## src/rtl/vga_pkg.sv

```systemverilog
// Shared types and constants for the VGA pattern stage: pattern modes,
// default 640x480 geometry and the colour values the patterns are built from.
package vga_pkg;

  typedef enum logic [1:0] {
    MODE_SOLID = 2'd0,
    MODE_BARS  = 2'd1,
    MODE_CHECK = 2'd2,
    MODE_BOX   = 2'd3
  } pattern_mode_t;

  typedef struct packed {
    logic [3:0] r;
    logic [3:0] g;
    logic [3:0] b;
  } rgb_t;

  localparam int DEF_H_ACTIVE = 640;
  localparam int DEF_V_ACTIVE = 480;
  localparam int DEF_BOX_SIZE = 32;

  localparam logic [3:0] COL_F = 4'hF;
  localparam logic [3:0] COL_0 = 4'h0;

  localparam rgb_t RGB_BLACK = '{r: COL_0, g: COL_0, b: COL_0};
  localparam rgb_t RGB_WHITE = '{r: COL_F, g: COL_F, b: COL_F};
  localparam rgb_t RGB_GREEN = '{r: COL_0, g: COL_F, b: COL_0};
  localparam rgb_t RGB_BLUE  = '{r: COL_0, g: COL_0, b: COL_F};

endpackage

```

## src/rtl/vga_pattern_gen_if.sv

```systemverilog
// Timing strobes in from the VGA timing generator and pixel/sync pins out.
// master = timing source/board side, slave = the pattern generator.
interface vga_pattern_gen_if;
  logic [1:0] mode_in;
  logic       de_in;
  logic       h_sync_in;
  logic       v_sync_in;
  logic [3:0] red;
  logic [3:0] green;
  logic [3:0] blue;
  logic       h_sync_out;
  logic       v_sync_out;
  logic       de_out;
  logic       frame_tick;

  modport master (
    output mode_in, de_in, h_sync_in, v_sync_in,
    input  red, green, blue, h_sync_out, v_sync_out, de_out, frame_tick
  );

  modport slave (
    input  mode_in, de_in, h_sync_in, v_sync_in,
    output red, green, blue, h_sync_out, v_sync_out, de_out, frame_tick
  );
endinterface

```

## src/rtl/box_mover.sv

```systemverilog
// Bouncing box origin: each step moves bx/by one pixel; at a limit the axis
// reverses and steps back in the same update (no dwell at the edge).
module box_mover #(
  parameter int H_ACTIVE = 640,
  parameter int V_ACTIVE = 480,
  parameter int BOX_SIZE = 32,
  parameter int XW       = 10,
  parameter int YW       = 9
) (
  input  logic          clk,
  input  logic          rst,
  input  logic          i_step,
  output logic [XW-1:0] o_bx,
  output logic [YW-1:0] o_by
);
  localparam logic [XW-1:0] X_MAX = XW'(H_ACTIVE - BOX_SIZE);
  localparam logic [YW-1:0] Y_MAX = YW'(V_ACTIVE - BOX_SIZE);

  logic [XW-1:0] r_bx;
  logic [YW-1:0] r_by;
  logic          r_dx_pos;
  logic          r_dy_pos;

  always_ff @(posedge clk) begin
    if (rst) begin
      r_bx     <= '0;
      r_by     <= '0;
      r_dx_pos <= 1'b1;
      r_dy_pos <= 1'b1;
    end else if (i_step) begin
      if (r_dx_pos) begin
        if (r_bx == X_MAX) begin
          r_dx_pos <= 1'b0;
          r_bx     <= r_bx - XW'(1);
        end else begin
          r_bx <= r_bx + XW'(1);
        end
      end else if (r_bx == '0) begin
        r_dx_pos <= 1'b1;
        r_bx     <= r_bx + XW'(1);
      end else begin
        r_bx <= r_bx - XW'(1);
      end

      if (r_dy_pos) begin
        if (r_by == Y_MAX) begin
          r_dy_pos <= 1'b0;
          r_by     <= r_by - YW'(1);
        end else begin
          r_by <= r_by + YW'(1);
        end
      end else if (r_by == '0) begin
        r_dy_pos <= 1'b1;
        r_by     <= r_by + YW'(1);
      end else begin
        r_by <= r_by - YW'(1);
      end
    end
  end

  assign o_bx = r_bx;
  assign o_by = r_by;

endmodule

```

## src/rtl/vga_pattern_gen.sv

```systemverilog
// Test-pattern pixel stage: recovers x/y from DE/sync strobes and emits one of
// four patterns, with syncs and DE re-registered so everything lands together.
module vga_pattern_gen
  import vga_pkg::*;
#(
  parameter int H_ACTIVE = DEF_H_ACTIVE,
  parameter int V_ACTIVE = DEF_V_ACTIVE,
  parameter bit SYNC_POL = 1'b0,
  parameter int BOX_SIZE = DEF_BOX_SIZE
) (
  input logic              clk,
  input logic              rst,
  vga_pattern_gen_if.slave vga
);
  localparam int XW    = $clog2(H_ACTIVE);
  localparam int YW    = $clog2(V_ACTIVE);
  localparam int BAR_W = H_ACTIVE / 8;
  localparam int BW    = $clog2(BAR_W);

  function automatic logic [XW-1:0] sat_inc_x(input logic [XW-1:0] v);
    return (v == XW'(H_ACTIVE - 1)) ? v : v + XW'(1);
  endfunction

  function automatic logic [YW-1:0] sat_inc_y(input logic [YW-1:0] v);
    return (v == YW'(V_ACTIVE - 1)) ? v : v + YW'(1);
  endfunction

  logic          r_de_prev;
  logic          r_vs_prev;
  logic [XW-1:0] r_x;
  logic [YW-1:0] r_y;
  logic [2:0]    r_bar;
  logic [BW-1:0] r_bcnt;
  pattern_mode_t r_mode;

  logic          w_fs;
  logic          w_de_fall;
  logic [XW-1:0] w_x;
  logic [2:0]    w_bar;
  logic [2:0]    w_c;
  logic [BW-1:0] w_bcnt;
  logic [XW-1:0] w_bx;
  logic [YW-1:0] w_by;
  logic          w_in_box;
  rgb_t          w_pix;

  rgb_t          r_pix_p1;
  logic          r_de_p1;
  logic          r_hs_p1;
  logic          r_vs_p1;
  logic          r_tick_p1;

  box_mover #(
    .H_ACTIVE(H_ACTIVE),
    .V_ACTIVE(V_ACTIVE),
    .BOX_SIZE(BOX_SIZE),
    .XW      (XW),
    .YW      (YW)
  ) u_box (
    .clk   (clk),
    .rst   (rst),
    .i_step(w_fs),
    .o_bx  (w_bx),
    .o_by  (w_by)
  );

  // Stage p0: coordinates and bar position of the pixel presented this cycle
  always_comb begin
    w_fs      = (vga.v_sync_in == SYNC_POL) && (r_vs_prev != SYNC_POL);
    w_de_fall = r_de_prev && !vga.de_in;
    w_x       = '0;
    w_bar     = '0;
    w_bcnt    = '0;
    if (r_de_prev) begin
      w_x = sat_inc_x(r_x);
      if (r_bcnt == BW'(BAR_W - 1)) begin
        w_bar = (r_bar == 3'd7) ? r_bar : r_bar + 3'd1;
      end else begin
        w_bcnt = r_bcnt + BW'(1);
        w_bar  = r_bar;
      end
    end

    w_c      = ~w_bar;
    w_in_box = (int'(w_x) >= int'(w_bx)) && (int'(w_x) < int'(w_bx) + BOX_SIZE) &&
               (int'(r_y) >= int'(w_by)) && (int'(r_y) < int'(w_by) + BOX_SIZE);

    w_pix = RGB_BLACK;
    unique case (r_mode)
      MODE_SOLID: w_pix = RGB_WHITE;
      MODE_BARS:  w_pix = '{r: w_c[2] ? COL_F : COL_0,
                            g: w_c[1] ? COL_F : COL_0,
                            b: w_c[0] ? COL_F : COL_0};
      MODE_CHECK: w_pix = (w_x[5] ^ r_y[5]) ? RGB_WHITE : RGB_BLACK;
      MODE_BOX:   w_pix = w_in_box ? RGB_GREEN : RGB_BLUE;
    endcase
    if (!vga.de_in) w_pix = RGB_BLACK;
  end

  // Stage p1: registered pixel, strobes and frame pulse
  always_ff @(posedge clk) begin
    if (rst) begin
      r_de_prev <= 1'b0;
      r_vs_prev <= ~SYNC_POL;
      r_x       <= '0;
      r_y       <= '0;
      r_bar     <= '0;
      r_bcnt    <= '0;
      r_mode    <= MODE_SOLID;
      r_pix_p1  <= RGB_BLACK;
      r_de_p1   <= 1'b0;
      r_hs_p1   <= ~SYNC_POL;
      r_vs_p1   <= ~SYNC_POL;
      r_tick_p1 <= 1'b0;
    end else begin
      r_de_prev <= vga.de_in;
      r_vs_prev <= vga.v_sync_in;
      if (vga.de_in) begin
        r_x    <= w_x;
        r_bar  <= w_bar;
        r_bcnt <= w_bcnt;
      end
      // A frame start on the same cycle as a DE falling edge clears y
      if (w_fs) begin
        r_y    <= '0;
        r_mode <= pattern_mode_t'(vga.mode_in);
      end else if (w_de_fall) begin
        r_y <= sat_inc_y(r_y);
      end
      r_pix_p1  <= w_pix;
      r_de_p1   <= vga.de_in;
      r_hs_p1   <= vga.h_sync_in;
      r_vs_p1   <= vga.v_sync_in;
      r_tick_p1 <= w_fs;
    end
  end

  assign vga.red        = r_pix_p1.r;
  assign vga.green      = r_pix_p1.g;
  assign vga.blue       = r_pix_p1.b;
  assign vga.de_out     = r_de_p1;
  assign vga.h_sync_out = r_hs_p1;
  assign vga.v_sync_out = r_vs_p1;
  assign vga.frame_tick = r_tick_p1;

endmodule

```

## src/flat_wrapper.sv

```systemverilog
// flat-port wrapper written by rule: the top's interface ports become plain ports
module vga_pattern_gen_flat import vga_pkg::*;
#(
  parameter int H_ACTIVE = DEF_H_ACTIVE,
  parameter int V_ACTIVE = DEF_V_ACTIVE,
  parameter bit SYNC_POL = 1'b0,
  parameter int BOX_SIZE = DEF_BOX_SIZE
)
  (clk, rst, vga_mode_in, vga_de_in, vga_h_sync_in, vga_v_sync_in, vga_red, vga_green, vga_blue, vga_h_sync_out, vga_v_sync_out, vga_de_out, vga_frame_tick);
  vga_pattern_gen_if vga_i ();
  input logic clk;
  input logic rst;
  input wire logic [$bits(vga_i.mode_in)-1:0] vga_mode_in;
  input wire logic [$bits(vga_i.de_in)-1:0] vga_de_in;
  input wire logic [$bits(vga_i.h_sync_in)-1:0] vga_h_sync_in;
  input wire logic [$bits(vga_i.v_sync_in)-1:0] vga_v_sync_in;
  output wire logic [$bits(vga_i.red)-1:0] vga_red;
  output wire logic [$bits(vga_i.green)-1:0] vga_green;
  output wire logic [$bits(vga_i.blue)-1:0] vga_blue;
  output wire logic [$bits(vga_i.h_sync_out)-1:0] vga_h_sync_out;
  output wire logic [$bits(vga_i.v_sync_out)-1:0] vga_v_sync_out;
  output wire logic [$bits(vga_i.de_out)-1:0] vga_de_out;
  output wire logic [$bits(vga_i.frame_tick)-1:0] vga_frame_tick;
  assign vga_i.mode_in = vga_mode_in;
  assign vga_i.de_in = vga_de_in;
  assign vga_i.h_sync_in = vga_h_sync_in;
  assign vga_i.v_sync_in = vga_v_sync_in;
  assign vga_red = vga_i.red;
  assign vga_green = vga_i.green;
  assign vga_blue = vga_i.blue;
  assign vga_h_sync_out = vga_i.h_sync_out;
  assign vga_v_sync_out = vga_i.v_sync_out;
  assign vga_de_out = vga_i.de_out;
  assign vga_frame_tick = vga_i.frame_tick;
  vga_pattern_gen #(.H_ACTIVE(H_ACTIVE), .V_ACTIVE(V_ACTIVE), .SYNC_POL(SYNC_POL), .BOX_SIZE(BOX_SIZE)) u_core (.clk(clk), .rst(rst), .vga(vga_i));
endmodule
```

## config.mk

```make
export PLATFORM = ihp-sg13g2
export DESIGN_NAME = vga_pattern_gen_flat
export DESIGN_NICKNAME = d
export VERILOG_FILES = /design/src/rtl/vga_pkg.sv /design/src/rtl/vga_pattern_gen_if.sv /design/src/rtl/box_mover.sv /design/src/rtl/vga_pattern_gen.sv /design/src/flat_wrapper.sv
export SDC_FILE = /design/constraint.sdc
export NUM_CORES = 1
export LEC_CHECK = 0
export BUFFER_PORTS_ARGS = -buffer_cell sg13g2_buf_1
export CORE_ASPECT_RATIO = 1.4
export CORE_MARGIN = 18
export CORE_UTILIZATION = 60
export CTS_BUF_LIST = sg13g2_buf_16
export CTS_CLUSTER_SIZE = 8
export DETAILED_ROUTE_END_ITERATION = 6
export PLACE_DENSITY = 0.8
export SYNTH_ARGS = -nofsm -noshare
export SYNTH_HDL_FRONTEND = slang
export SYNTH_SLANG_ARGS = --single-unit
export TNS_END_PERCENT = 30
```

## constraint.sdc

```tcl
create_clock -name clk -period 3.1 [get_ports clk]
set_input_delay 0 -clock clk [delete_from_list [all_inputs] [get_ports clk]]
set_output_delay 0 -clock clk [all_outputs]
set_load 0.05 [all_outputs]
```

* After elaboration in Yosys (flattened, before gate mapping) *
Index checks and enable logic that the tools add are counted.

operators by class
  add/subtract/negate cells = 10
  order comparisons = 4
  eq/ne operators = 9
  multiplexer cells = 25
  bitwise operators = 5
  reduce and logical (&&, ||, !) cells = 12

operator list
  kind                                                 number
  2-to-1 mux 10 bit                                    5
  case mux 12 bit (4 select lines)                     1
  less-than comparator 10 x 32 -> 1 bit                1
  less-than comparator 11 x 32 -> 1 bit                1
  2-to-1 mux 9 bit                                     3
  adder 10 x 1 -> 10 bit (second input constant)       2
  equality test 10 bit (second input constant)         2
  adder 9 x 1 -> 9 bit (second input constant)         2
  equality test 9 bit (second input constant)          2
  2-to-1 mux 7 bit                                     2
  2-to-1 mux 12 bit                                    1
  2-to-1 mux 4 bit                                     3
  adder 10 x 6 -> 11 bit (second input constant)       1
  adder 9 x 6 -> 10 bit (second input constant)        1
  >= comparator 10 bit                                 1
  zero test 10 bit                                     1
  subtractor 10 x 1 -> 10 bit (second input constant)  1
  >= comparator 9 bit                                  1
  zero test 9 bit                                      1
  2-to-1 mux 3 bit                                     3
  subtractor 9 x 1 -> 9 bit (second input constant)    1
  2-to-1 mux 8 bit                                     1
  adder 7 x 1 -> 7 bit (second input constant)         1
  equality test 7 bit (second input constant)          1
  other kinds (13)                                     26

word-level totals
  bits in registers = 68
  input port bits = 7
  output and inout bits = 16
  logic and storage cells = 81

* Longest topological paths before layout *
Gate-level depths: netlist of the first run.

  word-level depth = 9
  gate-level depth with buffers = 12
  gate-level depth less buffers = 9

* By module *
A second synthesis of the first run with hierarchy kept.

second synthesis, totals
  cells, all modules = 624
  area total of the unflattened synthesis = 8378.4 sq um

by module, submodules not included
  module           times used  cells each  area each (sq um)  sequential area each (sq um)
  vga_pattern_gen  1           391         5219.8             1861.6
  box_mover        1           233         3158.7             1028.8

* Worst setup path after synthesis of the first run *
No wires, ideal clock.

  path kind = reg2reg
  start point = reg u_core.r_x[1]
  end point = reg u_core.r_pix_p1 (netlist bit u_core.vga.blue[2])
  setup time = 120 ps
  data arrival time = 1546 ps
  data required time = 2980 ps
  setup slack = 1434 ps
  cell stages (with the launch flop) = 12
  path buffers = 2
  period minus slack after synthesis = 1666 ps
  cell sequence = dfrbpq_1 > buf_16 > and4_1 > buf_8 > nand2_2 > a221oi_1 > nand2_2 > a221oi_1 > and4_1 > a22oi_1 > nand4_1 > and4_1

on the way
  word-level cells in the longest chain between the ends = 9
  elaborated cells between the ends (all ways) = 13
  those cells by class = add/sub: 1; order compare: 2; eq/ne: 1; mux: 5; bitwise: 1; reduce/logical: 3

RTL lines
  item                                                                                  line                    source
  start: declaration                                                                    vga_pattern_gen.sv:30   logic [XW-1:0] r_x;
  start signal: assignment                                                              vga_pattern_gen.sv:119  r_x <= w_x;
  adder 10 x 1 -> 10 bit / equality test 10 bit (equally long branches)                 vga_pattern_gen.sv:21   return (v == XW'(H_ACTIVE - 1)) ? v : v + XW'(1);
  2-to-1 mux 10 bit *                                                                   vga_pattern_gen.sv:21
  2-to-1 mux 10 bit *                                                                   vga_pattern_gen.sv:74   if (r_de_prev) begin
  less-than comparator 11 x 32 -> 1 bit / >= comparator 10 bit (equally long branches)  vga_pattern_gen.sv:85   w_in_box = (int'(w_x) >= int'(w_bx)) && (int'(w_x) < int'(w_bx) + BOX_SIZE) &&
  logical AND 1 bit (2 in a row)                                                        vga_pattern_gen.sv:85
  logical AND 1 bit                                                                     vga_pattern_gen.sv:86   (int'(r_y) >= int'(w_by)) && (int'(r_y) < int'(w_by) + BOX_SIZE);
  2-to-1 mux 8 bit                                                                      vga_pattern_gen.sv:95   MODE_BOX: w_pix = w_in_box ? RGB_GREEN : RGB_BLUE;
  case mux 12 bit (4 select lines) *                                                    vga_pattern_gen.sv:89   unique case (r_mode)
  end signal: assignment                                                                vga_pattern_gen.sv:130  r_pix_p1 <= w_pix;
  end: declaration                                                                      vga_pattern_gen.sv:47   rgb_t r_pix_p1;

Mark *: on every way between the ends. The rest lies on a longest branch, timed or not.
A chain may end at the register's enable or synchronous reset.

* Worst setup path in the final report of the first run *
  start point = reg u_core.r_x[0]
  end point = reg u_core.r_pix_p1 (netlist bit u_core.vga.blue[2])

Same word-level chain as after synthesis.

==> results.md, run 1 <==
- Status: finished, violations left
- Largest net degree at the start of global routing: 17
- Die area: about 23000 um2
- CP Launch Point: u_core.r_x[0]
- Dpl cell area: 8312 um2
- Clock latency on the worst-skew pair: 0.21 ns
- Routability cong.: 0.4692
- TritonCTS clock tree: done
- Setup TNS: 0 ns
- Synth-to-Final Area Change: 14.05%
- Worst-path clk slew: 0.02 ns
- Worst setup SP type: flop
- Total grt overflow: 0
- Clock skew: 0.003888 ns
- H-Tree Depth: 4
- Post-synth top cells: nor2_1 (68), dfrbpq_1 (59), a21oi_1 (56)
- Routed Wire Length: 14460 um
- Initial antenna violation count: 0
- Metal2 wire length: 8132 um
- RSZ-0062 raised after global routing: false
- R2R setup slack: 0.95 ns
- DR WL Metal3: around 5200 um
- GRT Metal2 Usage: 25.31%
- Die Y-Extent: ~170 um
- Finished layout cell area: 9192 um2
- Clock tree sinks: 59
- Metal3 Use GR: approximately an eighth
- CTS resizes: 0
- Final Max Slew Viols: 0
- P_leak: 309.8 nW
- Reg-to-reg endpoint: u_core.vga.blue[2]
- Floorplan core area: 13260 um2
- IO Pins: 23
- Remaining DRCs: 0
- Post-DP HPWL: 10960 um
- Yosys warning total: 1
- Number of global-route vias before repair: 4170
- R2r worst-path depth: 11
- Nets@finish: 692
- Worst EP required: 3.19 ns
- Post-synthesis sequential area ratio: 35.86%
- Max-cap violation count: 0
- Mean Syn Cell Area: 13.32 um2
- Main synth FF type: dfrbpq_1
- Final Hold Fails: 0
- Worst Max-Slew Pin Slew: roughly 0.56 ns
- ANT cells: 0
- Clk root buf: buf_16
- DR WL Metal4: 1136 um
- Die width: 134.0 um
- Max-fanout violation count: 1
- Fmax: between 0.4 and 0.5 GHz
- Slew HR: roughly 77%
- Iter 0 DRT Violations: 361
- # Taps: 0
- Maximum vdd drop: approximately 2700 uV
- Cell count after synthesis: 605
- Initial Util: roughly 60%
- Worst-path maximum fanout: 8
- Synth cell types: 36
- Total CTS buffers: 17
- Synthesized area: 8060 um2
- Hold Startpoint: vga_de_in
- Global Route Usage Sum: 9.095%
- Ratio of cells with drive above 1 in the final layout: 4.360%
- Via count: 4329
- Metal4 Usage GRT: less than 1%
- Maximum root-to-sink buffer count: 2
- Period minus WS final: around 2.2 ns
- Final period utilization: approximately 69%
- GRT Max-Usage Layer: Metal2
- Pwr Density: 249.2 nW/um2
- Synth top area cells: dfrbpq_1 (36%), a21oi_1 (6.3%), nor2_1 (6.1%)
- Reg2reg start: u_core.r_x[0]
- Arr. time, crit path: 2.24 ns
- CP endpoint kind: flop
- Worst Hold Depth: 4
- Hold path endpoint: u_core.r_y[0]
- Yosys top cell area share: 35.86%
- Buffers on Ports: 22
- Vias per cell: 6.292
- Antenna-violating nets left: 0
- Tightest Hold Check Type: input pin to flop
- Rows: 36
- Cell taking the most area after synthesis: dfrbpq_1
- TritonRoute pass-1 iters: 5
- Failing checks: fanout limit
- Routed len/inst: 21.01 um
- Most frequent cell after synthesis: nor2_1
- Global-route wire length before repair: around 25000 um
- Final setup fails: 0
- Crit Path Category: flop to flop
- Yosys reg bits: 59
power by group:
group	internal, W	total (W)	switching [W]
combinational	0.0000519	0.000155	0.000103
clock	0.000794	0.00108	0.000288
sequential	0.00104	0.00105	0.00000946
total	0.00189	0.00229	0.000401
critical path: stages (launching register included):
cell      delay, ns
dfrbpq_1       0.23
buf_1          0.14
nand4_1        0.11
buf_1          0.20
a21oi_1        0.07
a221oi_1       0.48
nor2_1         0.10
a221oi_1       0.17
and4_1         0.20
a22oi_1        0.10
nand4_1        0.07
and4_1         0.16
worst max-delay path by stage:
stage	cells after the start	end	slack (ns)
after floorplan	11	u_core.vga.blue[2]	1.43
after global placement	10	u_core.vga.blue[2]	1.09
after detailed placement	10	u_core.vga.blue[2]	1.02
after CTS	10	u_core.vga.blue[2]	1.0
after global routing	10	u_core.vga.blue[2]	0.76
final	11	u_core.vga.blue[2]	0.95
area by class of cell:
cell class / instances / area [um2]
multi-input cells: 446 / 4351
fillers: 631 / 4068
flip-flops and latches: 59 / 2890
clock buffers: 17 / 771.1
repair buffers: 66 / 524.4
tie cells: 59 / 428.2
inverters: 36 / 199.6
clock inverters: 5 / 27.22
kinds of logic (layout without fill, tap and decap cells):
group | after synthesis | in the layout | share of synthesized area, %
buffers and inverters | 99 | 124 | 10.06
XOR/XNOR | 25 | 25 | 4.503
AO/OA/AOI/OAI | 154 | 154 | 19.51
flip-flops | 59 | 59 | 35.86
other | 1 | 59 | 0.09006
multiplexers | 5 | 5 | 1.126
AND/OR/NAND/NOR | 262 | 262 | 28.84
per-layer routing:
layer | vias up | share of wire (%)
Metal5 | - | 0.028
Metal4 | 2 | 7.9
Metal3 | 203 | 36
Metal2 | 1900 | 56
Metal1 | 2224 | -
cell usage in the layout (no fill, tap or decap), types with 2 or more instances in the layout:
cell,Yosys,layout
inv_2,2,2
nand2_2,3,3
a21oi_1,56,56
dlygate4sd3_1,0,5
buf_16,1,17
nor2b_1,15,15
nand2b_1,16,16
a221oi_1,17,17
buf_1,47,61
nor3_2,2,2
xor2_1,5,5
dfrbpq_1,59,59
nor3_1,7,7
nand3_1,32,32
nor4_1,8,8
and2_1,18,18
nand2_1,50,50
a21oi_2,2,2
tiehi,1,59
or2_1,8,8
o21ai_1,52,52
and4_1,4,4
a22oi_1,14,14
xnor2_1,20,20
mux2_1,5,5
nand4_1,19,19
inv_1,34,39
nor4_2,3,3
and3_1,6,6
nor2_1,68,68
a21o_1,13,13
repair_timing:
item / CTS / global route
setup buffers: 0 / 0
hold endpoints to repair: 5 / 0
hold buffers: 5 / 0
per-stage QoR:
stage,power (W),cells,util [%],setup WS (ns),hold slack [ns]
floorplan,0.001184,663,-,1.434,0.1052
global placement,0.001206,661,62.68,1.095,0.1635
detailed placement,0.001209,661,62.68,1.017,0.1656
CTS,0.002303,688,69.32,0.9965,0.07674
global route,0.002353,688,69.32,0.7622,0.1065
finish,0.002290,688,69.32,0.9483,0.08501
flip-flops by register name, indices dropped and copies added (netlist names):
| name | flops |
|---|---|
| u_core.r_bar | 3 |
| u_core.r_bcnt | 7 |
| u_core.r_de_prev | 1 |
| u_core.r_mode | 2 |
| u_core.r_vs_prev | 1 |
| u_core.r_x | 10 |
| u_core.r_y | 9 |
| u_core.u_box.o_bx | 10 |
| u_core.u_box.o_by | 9 |
| u_core.u_box.r_dx_pos | 1 |
| u_core.u_box.r_dy_pos | 1 |
| u_core.vga.blue | 1 |
| u_core.vga.frame_tick | 1 |
| u_core.vga.green | 1 |
| u_core.vga.h_sync_out | 1 |
| u_core.vga.red | 1 |
Note: power is estimated with default switching activity, not from simulation.
==> inputs of run 2 (changes only) <==
ABC_AREA = 1   (was unset)
clock period = 2 ns   (was 3.1 ns; I/O delays follow)
==> run 2 against run 1 <==
  * Largest cell class unchanged
  * Cell count down 6.0%
  * Largest power group is now registers
  * Area after synthesis is 13% lower
  * Worst hold slack got worse by 0.037 ns
  * First-iteration DRC count is 22% lower
  * Power grew 67%
  * Clock power rose by 56%
  * Critical endpoint is now u_core.vga.green[2]
  * Combinational power grew to 2.9 times the previous value
  * The run still ends with fanout limit unresolved
  * Setup slack worse by 0.74 ns
  * Synthesized cell count down 8.8%
  * Highest routed layer is now Metal4
  * Die area down 9.7%
  * Count of clock-buffer cells in the layout is the same
==> results.md, run 2 <==
- CTS resizes: 0
- Synth cell types: 26
- Maximum root-to-sink buffer count: 2
- Reg-to-reg endpoint: u_core.vga.green[2]
- Ratio of cells with drive above 1 in the final layout: under 10%
- Inst Count DP: 619
- Die Y-Extent: 164.1 um
- Final period utilization: between 80% and 90%
- Clock skew: 0.006987 ns
- Via count: 3828
- Period minus WS final: around 1.8 ns
- Rows: 33
- Post-synthesis sequential area ratio: 41.08%
- Fillers: 520
- Nets@finish: between 600 and 700
- H-Tree Depth: 4
- Die area: 20930 um2
- Worst Max-Slew Pin Slew: between 0.3 and 0.4 ns
- TritonCTS clock tree: done
- Failing checks: fanout limit
- Total grt overflow: 0
- Remaining DRCs: 0
- Clk root buf: buf_16
- Worst Setup EP: u_core.vga.green[2]
- Maximum vdd drop: 4297 uV
- CP endpoint kind: flop
- Commonest non-fill, non-tap cell in the layout: inv_1
- Crit path max-delay family: simple AND/OR/NAND/NOR gates
- Final Max Slew Viols: 0
- Number of global-route vias before repair: about 3500
- Most frequent cell after synthesis: inv_1
- R2R setup slack: 0.21 ns
- Antenna-violating nets left: 0
- CP max-delay cell: dfrbpq_1
- Crit path depth: 17
- Buffers on Ports: 22
- Worst-path maximum fanout: 7
- Arr. time, crit path: between 1.5 and 2 ns
- Worst path max stage delay: 0.24 ns
- TritonRoute pass-1 iters: 7
- Cell count after synthesis: approximately 550
- Worst-path clk slew: 0.02 ns
- DR WL Metal3: 4537 um
- Metal2 wire length: 7329 um
- Tightest Hold Check Type: input pin to flop
- RSZ-0062 raised after global routing: false
- Vias per cell: 5.917
- CP Buf/Inv Count: 1
- Clock latency on the worst-skew pair: 0.21 ns
- Total CTS buffers: 17
- Initial antenna violation count: 0
- CP Launch Point: u_core.r_x[0]
- Mean Syn Cell Area: about 13 um2
- Post-DP HPWL: slightly below 10000 um
- Status: finished, violations left
- Main synth FF type: dfrbpq_1
- Worst path cell trace: nand3_1, nor3_2, nand4_1, buf_1, nand2_2, a21oi_1, nor2_1, nand2_1, nand2_1, nand2_2, nand3_1, nand2_1, nand2_1, nand2_1, nand2_1, nand4_1, a21oi_1
- Worst setup SP type: flop
- Max-fanout violation count: 1
- Final Hold Fails: 0
- Final setup fails: 0
- Max-cap violation count: 0
- Worst EP required: between 2 and 2.5 ns
- ANT cells: 0
- Fin cells: 647
- Fmax: 0.5591 GHz
- Floorplan core area: 11380 um2
- Die width: 127.5 um
- # Taps: 0
- Crit Path Category: flop to flop
- Initial Util: 61.85%
- Global Route Usage Sum: between 8 and 9%
- R2r worst-path depth: 17
- Pwr Density: between 400 and 500 nW/um2
- Routability cong.: 0.4795
- DR WL Metal4: 811 um
- Slew HR: 87.35%
- Post-synth top cells: inv_1 (80), nor2_1 (76), nand2_1 (65)
- Synthesized area: 7036 um2
- Reg2reg start: u_core.r_x[0]
- IO Pins: 23
- Synth top area cells: dfrbpq_1 (41%), o21ai_1 (8.3%), nor2_1 (7.8%)
- Global-route wire length before repair: 21150 um
- Clock tree sinks: 59
- Yosys warning total: 1
- Yosys top cell area share: roughly two fifths
- Iter 0 DRT Violations: roughly 280
- Cell taking the most area after synthesis: dfrbpq_1
- Routed len/inst: 19.60 um
- Commonest cells after routing, fill and taps aside: inv_1 (85), nor2_1 (76), nand2_1 (65), o21ai_1 (64)
- P_leak: 236.1 nW
- Setup TNS: 0 ns
- Routed Wire Length: 12680 um
- Largest net degree at the start of global routing: 17
- Cell mode on critical path: nand2_1
- Yosys reg bits: 59
- Synth-to-Final Area Change: 19.29%
- Worst Hold Slack: 0.04778 ns
## run 2: metrics by stage
stage          instance area, um2  setup WS (ns)  utilization [%]  power [W]
6_report                     8393         0.2114            73.78   0.003815
5_1_grt                      8393       0.008539            73.78   0.003941
4_1_cts                      8379         0.1712            73.65   0.003826
3_5_place_dp                 7515         0.1866            66.06   0.002132
3_3_place_gp                 7515         0.2933            66.06   0.002118
2_1_floorplan                7457         0.4544                -   0.002047
## run 2: area by class of cell
type                    count  area (um2)  share of cell area, %
clock buffers              17       771.1                  9.187
repair buffers             40       326.6                  3.891
flip-flops and latches     59        2890                  34.44
inverters                  86       479.0                  5.707
tie cells                  59       428.2                  5.102
clock inverters             5       27.22                 0.3243
multi-input cells         381        3471                  41.35
## run 2: how the worst min path moves through the flow
stage / from / end / slack (ns) / cells after the start
floorplan: vga_h_sync_in / u_core.vga.h_sync_out / 0.1 / 1
global placement: vga_h_sync_in / u_core.vga.h_sync_out / 0.16 / 2
detailed placement: vga_h_sync_in / u_core.vga.h_sync_out / 0.17 / 2
CTS: vga_de_in / u_core.r_bcnt[0] / 0.03 / 3
global route: vga_de_in / u_core.r_bcnt[1] / 0.03 / 3
finish: vga_de_in / u_core.r_bcnt[0] / 0.05 / 3
## run 2: repair_timing
| action | 4_1_cts | 5_1_grt |
|---|---|---|
| endpoints found under the hold margin | 4 | 0 |
| setup buffers | 0 | 2 |
| endpoints found under the setup margin | 0 | 2 |
| hold buffers | 4 | 0 |
## run 2: cell families after synthesis
logic type | after synthesis | share of synthesized area, %
and+or+nand+nor | 238 | 28.50
AOI/OAI and AO/OA | 122 | 16.50
buffers and inverters | 111 | 9.490
DFF | 59 | 41.08
xor gates and xnor gates | 21 | 4.332
other | 1 | 0.1032
## run 2: metal layers
metal,GRT usage [%],share of wire [%]
Metal2,25.97,58
Metal4,0.2951,6.4
Metal5,0,0
Metal3,11.46,36
## run 2: worst register-to-register path, stage delays in order, from the launching register on
cell      delay, ns
dfrbpq_1       0.24
nand3_1        0.17
nor3_2         0.16
nand4_1        0.11
buf_1          0.16
nand2_2        0.07
a21oi_1        0.07
nor2_1         0.07
nand2_1        0.05
nand2_1        0.05
nand2_2        0.05
nand3_1        0.05
nand2_1        0.05
nand2_1        0.04
nand2_1        0.06
nand2_1        0.06
nand4_1        0.11
a21oi_1        0.08
## run 2: power breakdown
part	total, W	internal [W]	switching (W)
Sequential	0.00169	0.00166	0.0000325
Combinational	0.000449	0.000153	0.000296
Clock	0.00168	0.00123	0.000446
==> inputs of run 3 (changes only) <==
CORE_ASPECT_RATIO = unset   (was 1.4)
MAX_ROUTING_LAYER = Metal4   (was unset)
==> run 3 against run 2 <==
  * The flow still finishes with violations (fanout limit)
  * Critical path depth unchanged
  * Clock power about the same
  * Non-clock buffer count up 1
  * Critical endpoint unchanged
==> results.md, run 3 (synthesized netlist as in run 2, its figures left out) <==
- Worst Max-Slew Pin Slew: 0.2652 ns
- Total grt overflow: 0
- Max-cap violation count: 0
- CP max-delay cell: dfrbpq_1
- Via count: 3645
- Worst-path clk slew: 0.02 ns
- Arr. time, crit path: around 1.8 ns
- Ratio of cells with drive above 1 in the final layout: around 7.9%
- Cell mode on critical path: nand2_1
- Worst-path maximum fanout: 7
- H-Tree Depth: 4
- Clock tree sinks: 59
- Clock skew: about 0.0080 ns
- Maximum vdd drop: 5839 uV
- Largest net degree at the start of global routing: 17
- Global-route wire length before repair: 21110 um
- Global Route Usage Sum: 12.06%
- TritonCTS clock tree: done
- Crit path max-delay family: simple AND/OR/NAND/NOR gates
- Die width: between 100 and 150 um
- Final period utilization: 87.60%
- Buffers on Ports: 22
- Fin cells: 648
- Routed len/inst: roughly 19 um
- IO Pins: 23
- Max layer used: Metal4
- Tightest Hold Check Type: input pin to flop
- TritonRoute pass-1 iters: 4
- Final Max Slew Viols: 0
- Failing checks: fanout limit
- Clk root buf: buf_16
- Worst path cell trace: nand3_1, nor3_2, nand4_1, buf_1, nand2_1, nand2_2, nor2_1, a21oi_1, nand2_1, nand2_2, nand3_1, nand2_1, nand2_1, nand2_1, nand2_1, nand4_1, a21oi_1
- RSZ-0062 raised after global routing: false
- Initial Util: 61.56%
- Nets@finish: 652
- Die Y-Extent: 144.3 um
- Commonest non-fill, non-tap cell in the layout: inv_1
- Metal2 wire length: 6341 um
- Antenna-violating nets left: 0
- Commonest cells after routing, fill and taps aside: inv_1 (85), nor2_1 (76), nand2_1 (65), o21ai_1 (64)
- CP endpoint kind: flop
- Crit Path Category: flop to flop
- Routability cong.: between 0.6 and 0.7
- Setup TNS: 0 ns
- ANT cells: 0
- Vias per cell: 5.625
- Maximum root-to-sink buffer count: 2
- Clock latency on the worst-skew pair: 0.21 ns
- DR WL Metal3: 5507 um
- Post-DP HPWL: 9381 um
- Final setup fails: 0
- Iter 0 DRT Violations: 341
- Final Hold Fails: 0
- Initial antenna violation count: 0
- Max-fanout violation count: 1
- CP Buf/Inv Count: 1
- Status: finished, violations left
- Synth-to-Final Area Change: 19.39%
- Number of global-route vias before repair: 3683
- DR WL Metal4: around 680 um
- Fmax: around 0.57 GHz
- Final Util: approximately three quarters
- Slew HR: 89.42%
- Worst path max stage delay: 0.23 ns
- Floorplan core area: 11430 um2
- Worst setup SP type: flop
- Worst EP required: about 2.1 ns
- Die area: 20820 um2
- # Taps: 0
- Remaining DRCs: 0
- Pwr Density: 454.5 nW/um2
- Routed Wire Length: around 13000 um
- Total CTS buffers: 17
- Inst Count DP: 621
- Period minus WS final: 1.752 ns
- P_leak: 233.4 nW
- Rows: 28
[run 3: power breakdown]
part           total [W]  switching (W)  internal, W
Clock            0.00168       0.000451      0.00123
Combinational   0.000447       0.000293     0.000154
Sequential       0.00169      0.0000333      0.00166
Total            0.00382       0.000778      0.00304
[run 3: metal layers]
layer | track usage [%] | vias to the layer above
Metal5 | - | -
Metal3 | 13.06 | 129
Metal2 | 22.60 | 1566
Metal1 | - | 1950
Metal4 | 0.1759 | 0
[run 3: layout make-up]
cell class | count | area (um2)
tie cells | 59 | 428.2
multi-input cells | 381 | 3471
repair buffers | 41 | 333.9
flip-flops and latches | 59 | 2890
inverters | 86 | 479.0
fillers | 563 | 3030
clock inverters | 5 | 27.22
clock buffers | 17 | 771.1
[run 3: what timing repair did]
item,CTS,global route
endpoints found under the setup margin,0,2
gates resized for setup,0,0
setup buffers,0,1
hold buffers,4,0
endpoints found under the hold margin,4,0
[run 3: metrics by stage]
| stage | hold slack [ns] | setup slack (ns) | power (W) | cell area [um2] |
|---|---|---|---|---|
| 6_report | 0.05825 | 0.2480 | 0.003818 | 8401 |
| 5_1_grt | 0.06427 | 0.03148 | 0.003953 | 8401 |
| 4_1_cts | 0.04260 | 0.2054 | 0.003828 | 8393 |
| 3_5_place_dp | 0.1604 | 0.2235 | 0.002133 | 7530 |
| 3_3_place_gp | 0.1614 | 0.2958 | 0.002117 | 7530 |
| 2_1_floorplan | 0.09675 | 0.4544 | 0.002047 | 7457 |
[run 3: path summary, 6_finish.rpt]
kind,from,depth (start not counted),to,slack [ns]
min reg2reg,u_core.r_bar[0],2,u_core.r_bar[0],0.30
min,vga_de_in,2,u_core.r_bar[1],0.06
max,u_core.r_x[0],17,u_core.vga.green[2],0.25
max reg2reg,u_core.r_x[0],17,u_core.vga.green[2],0.25
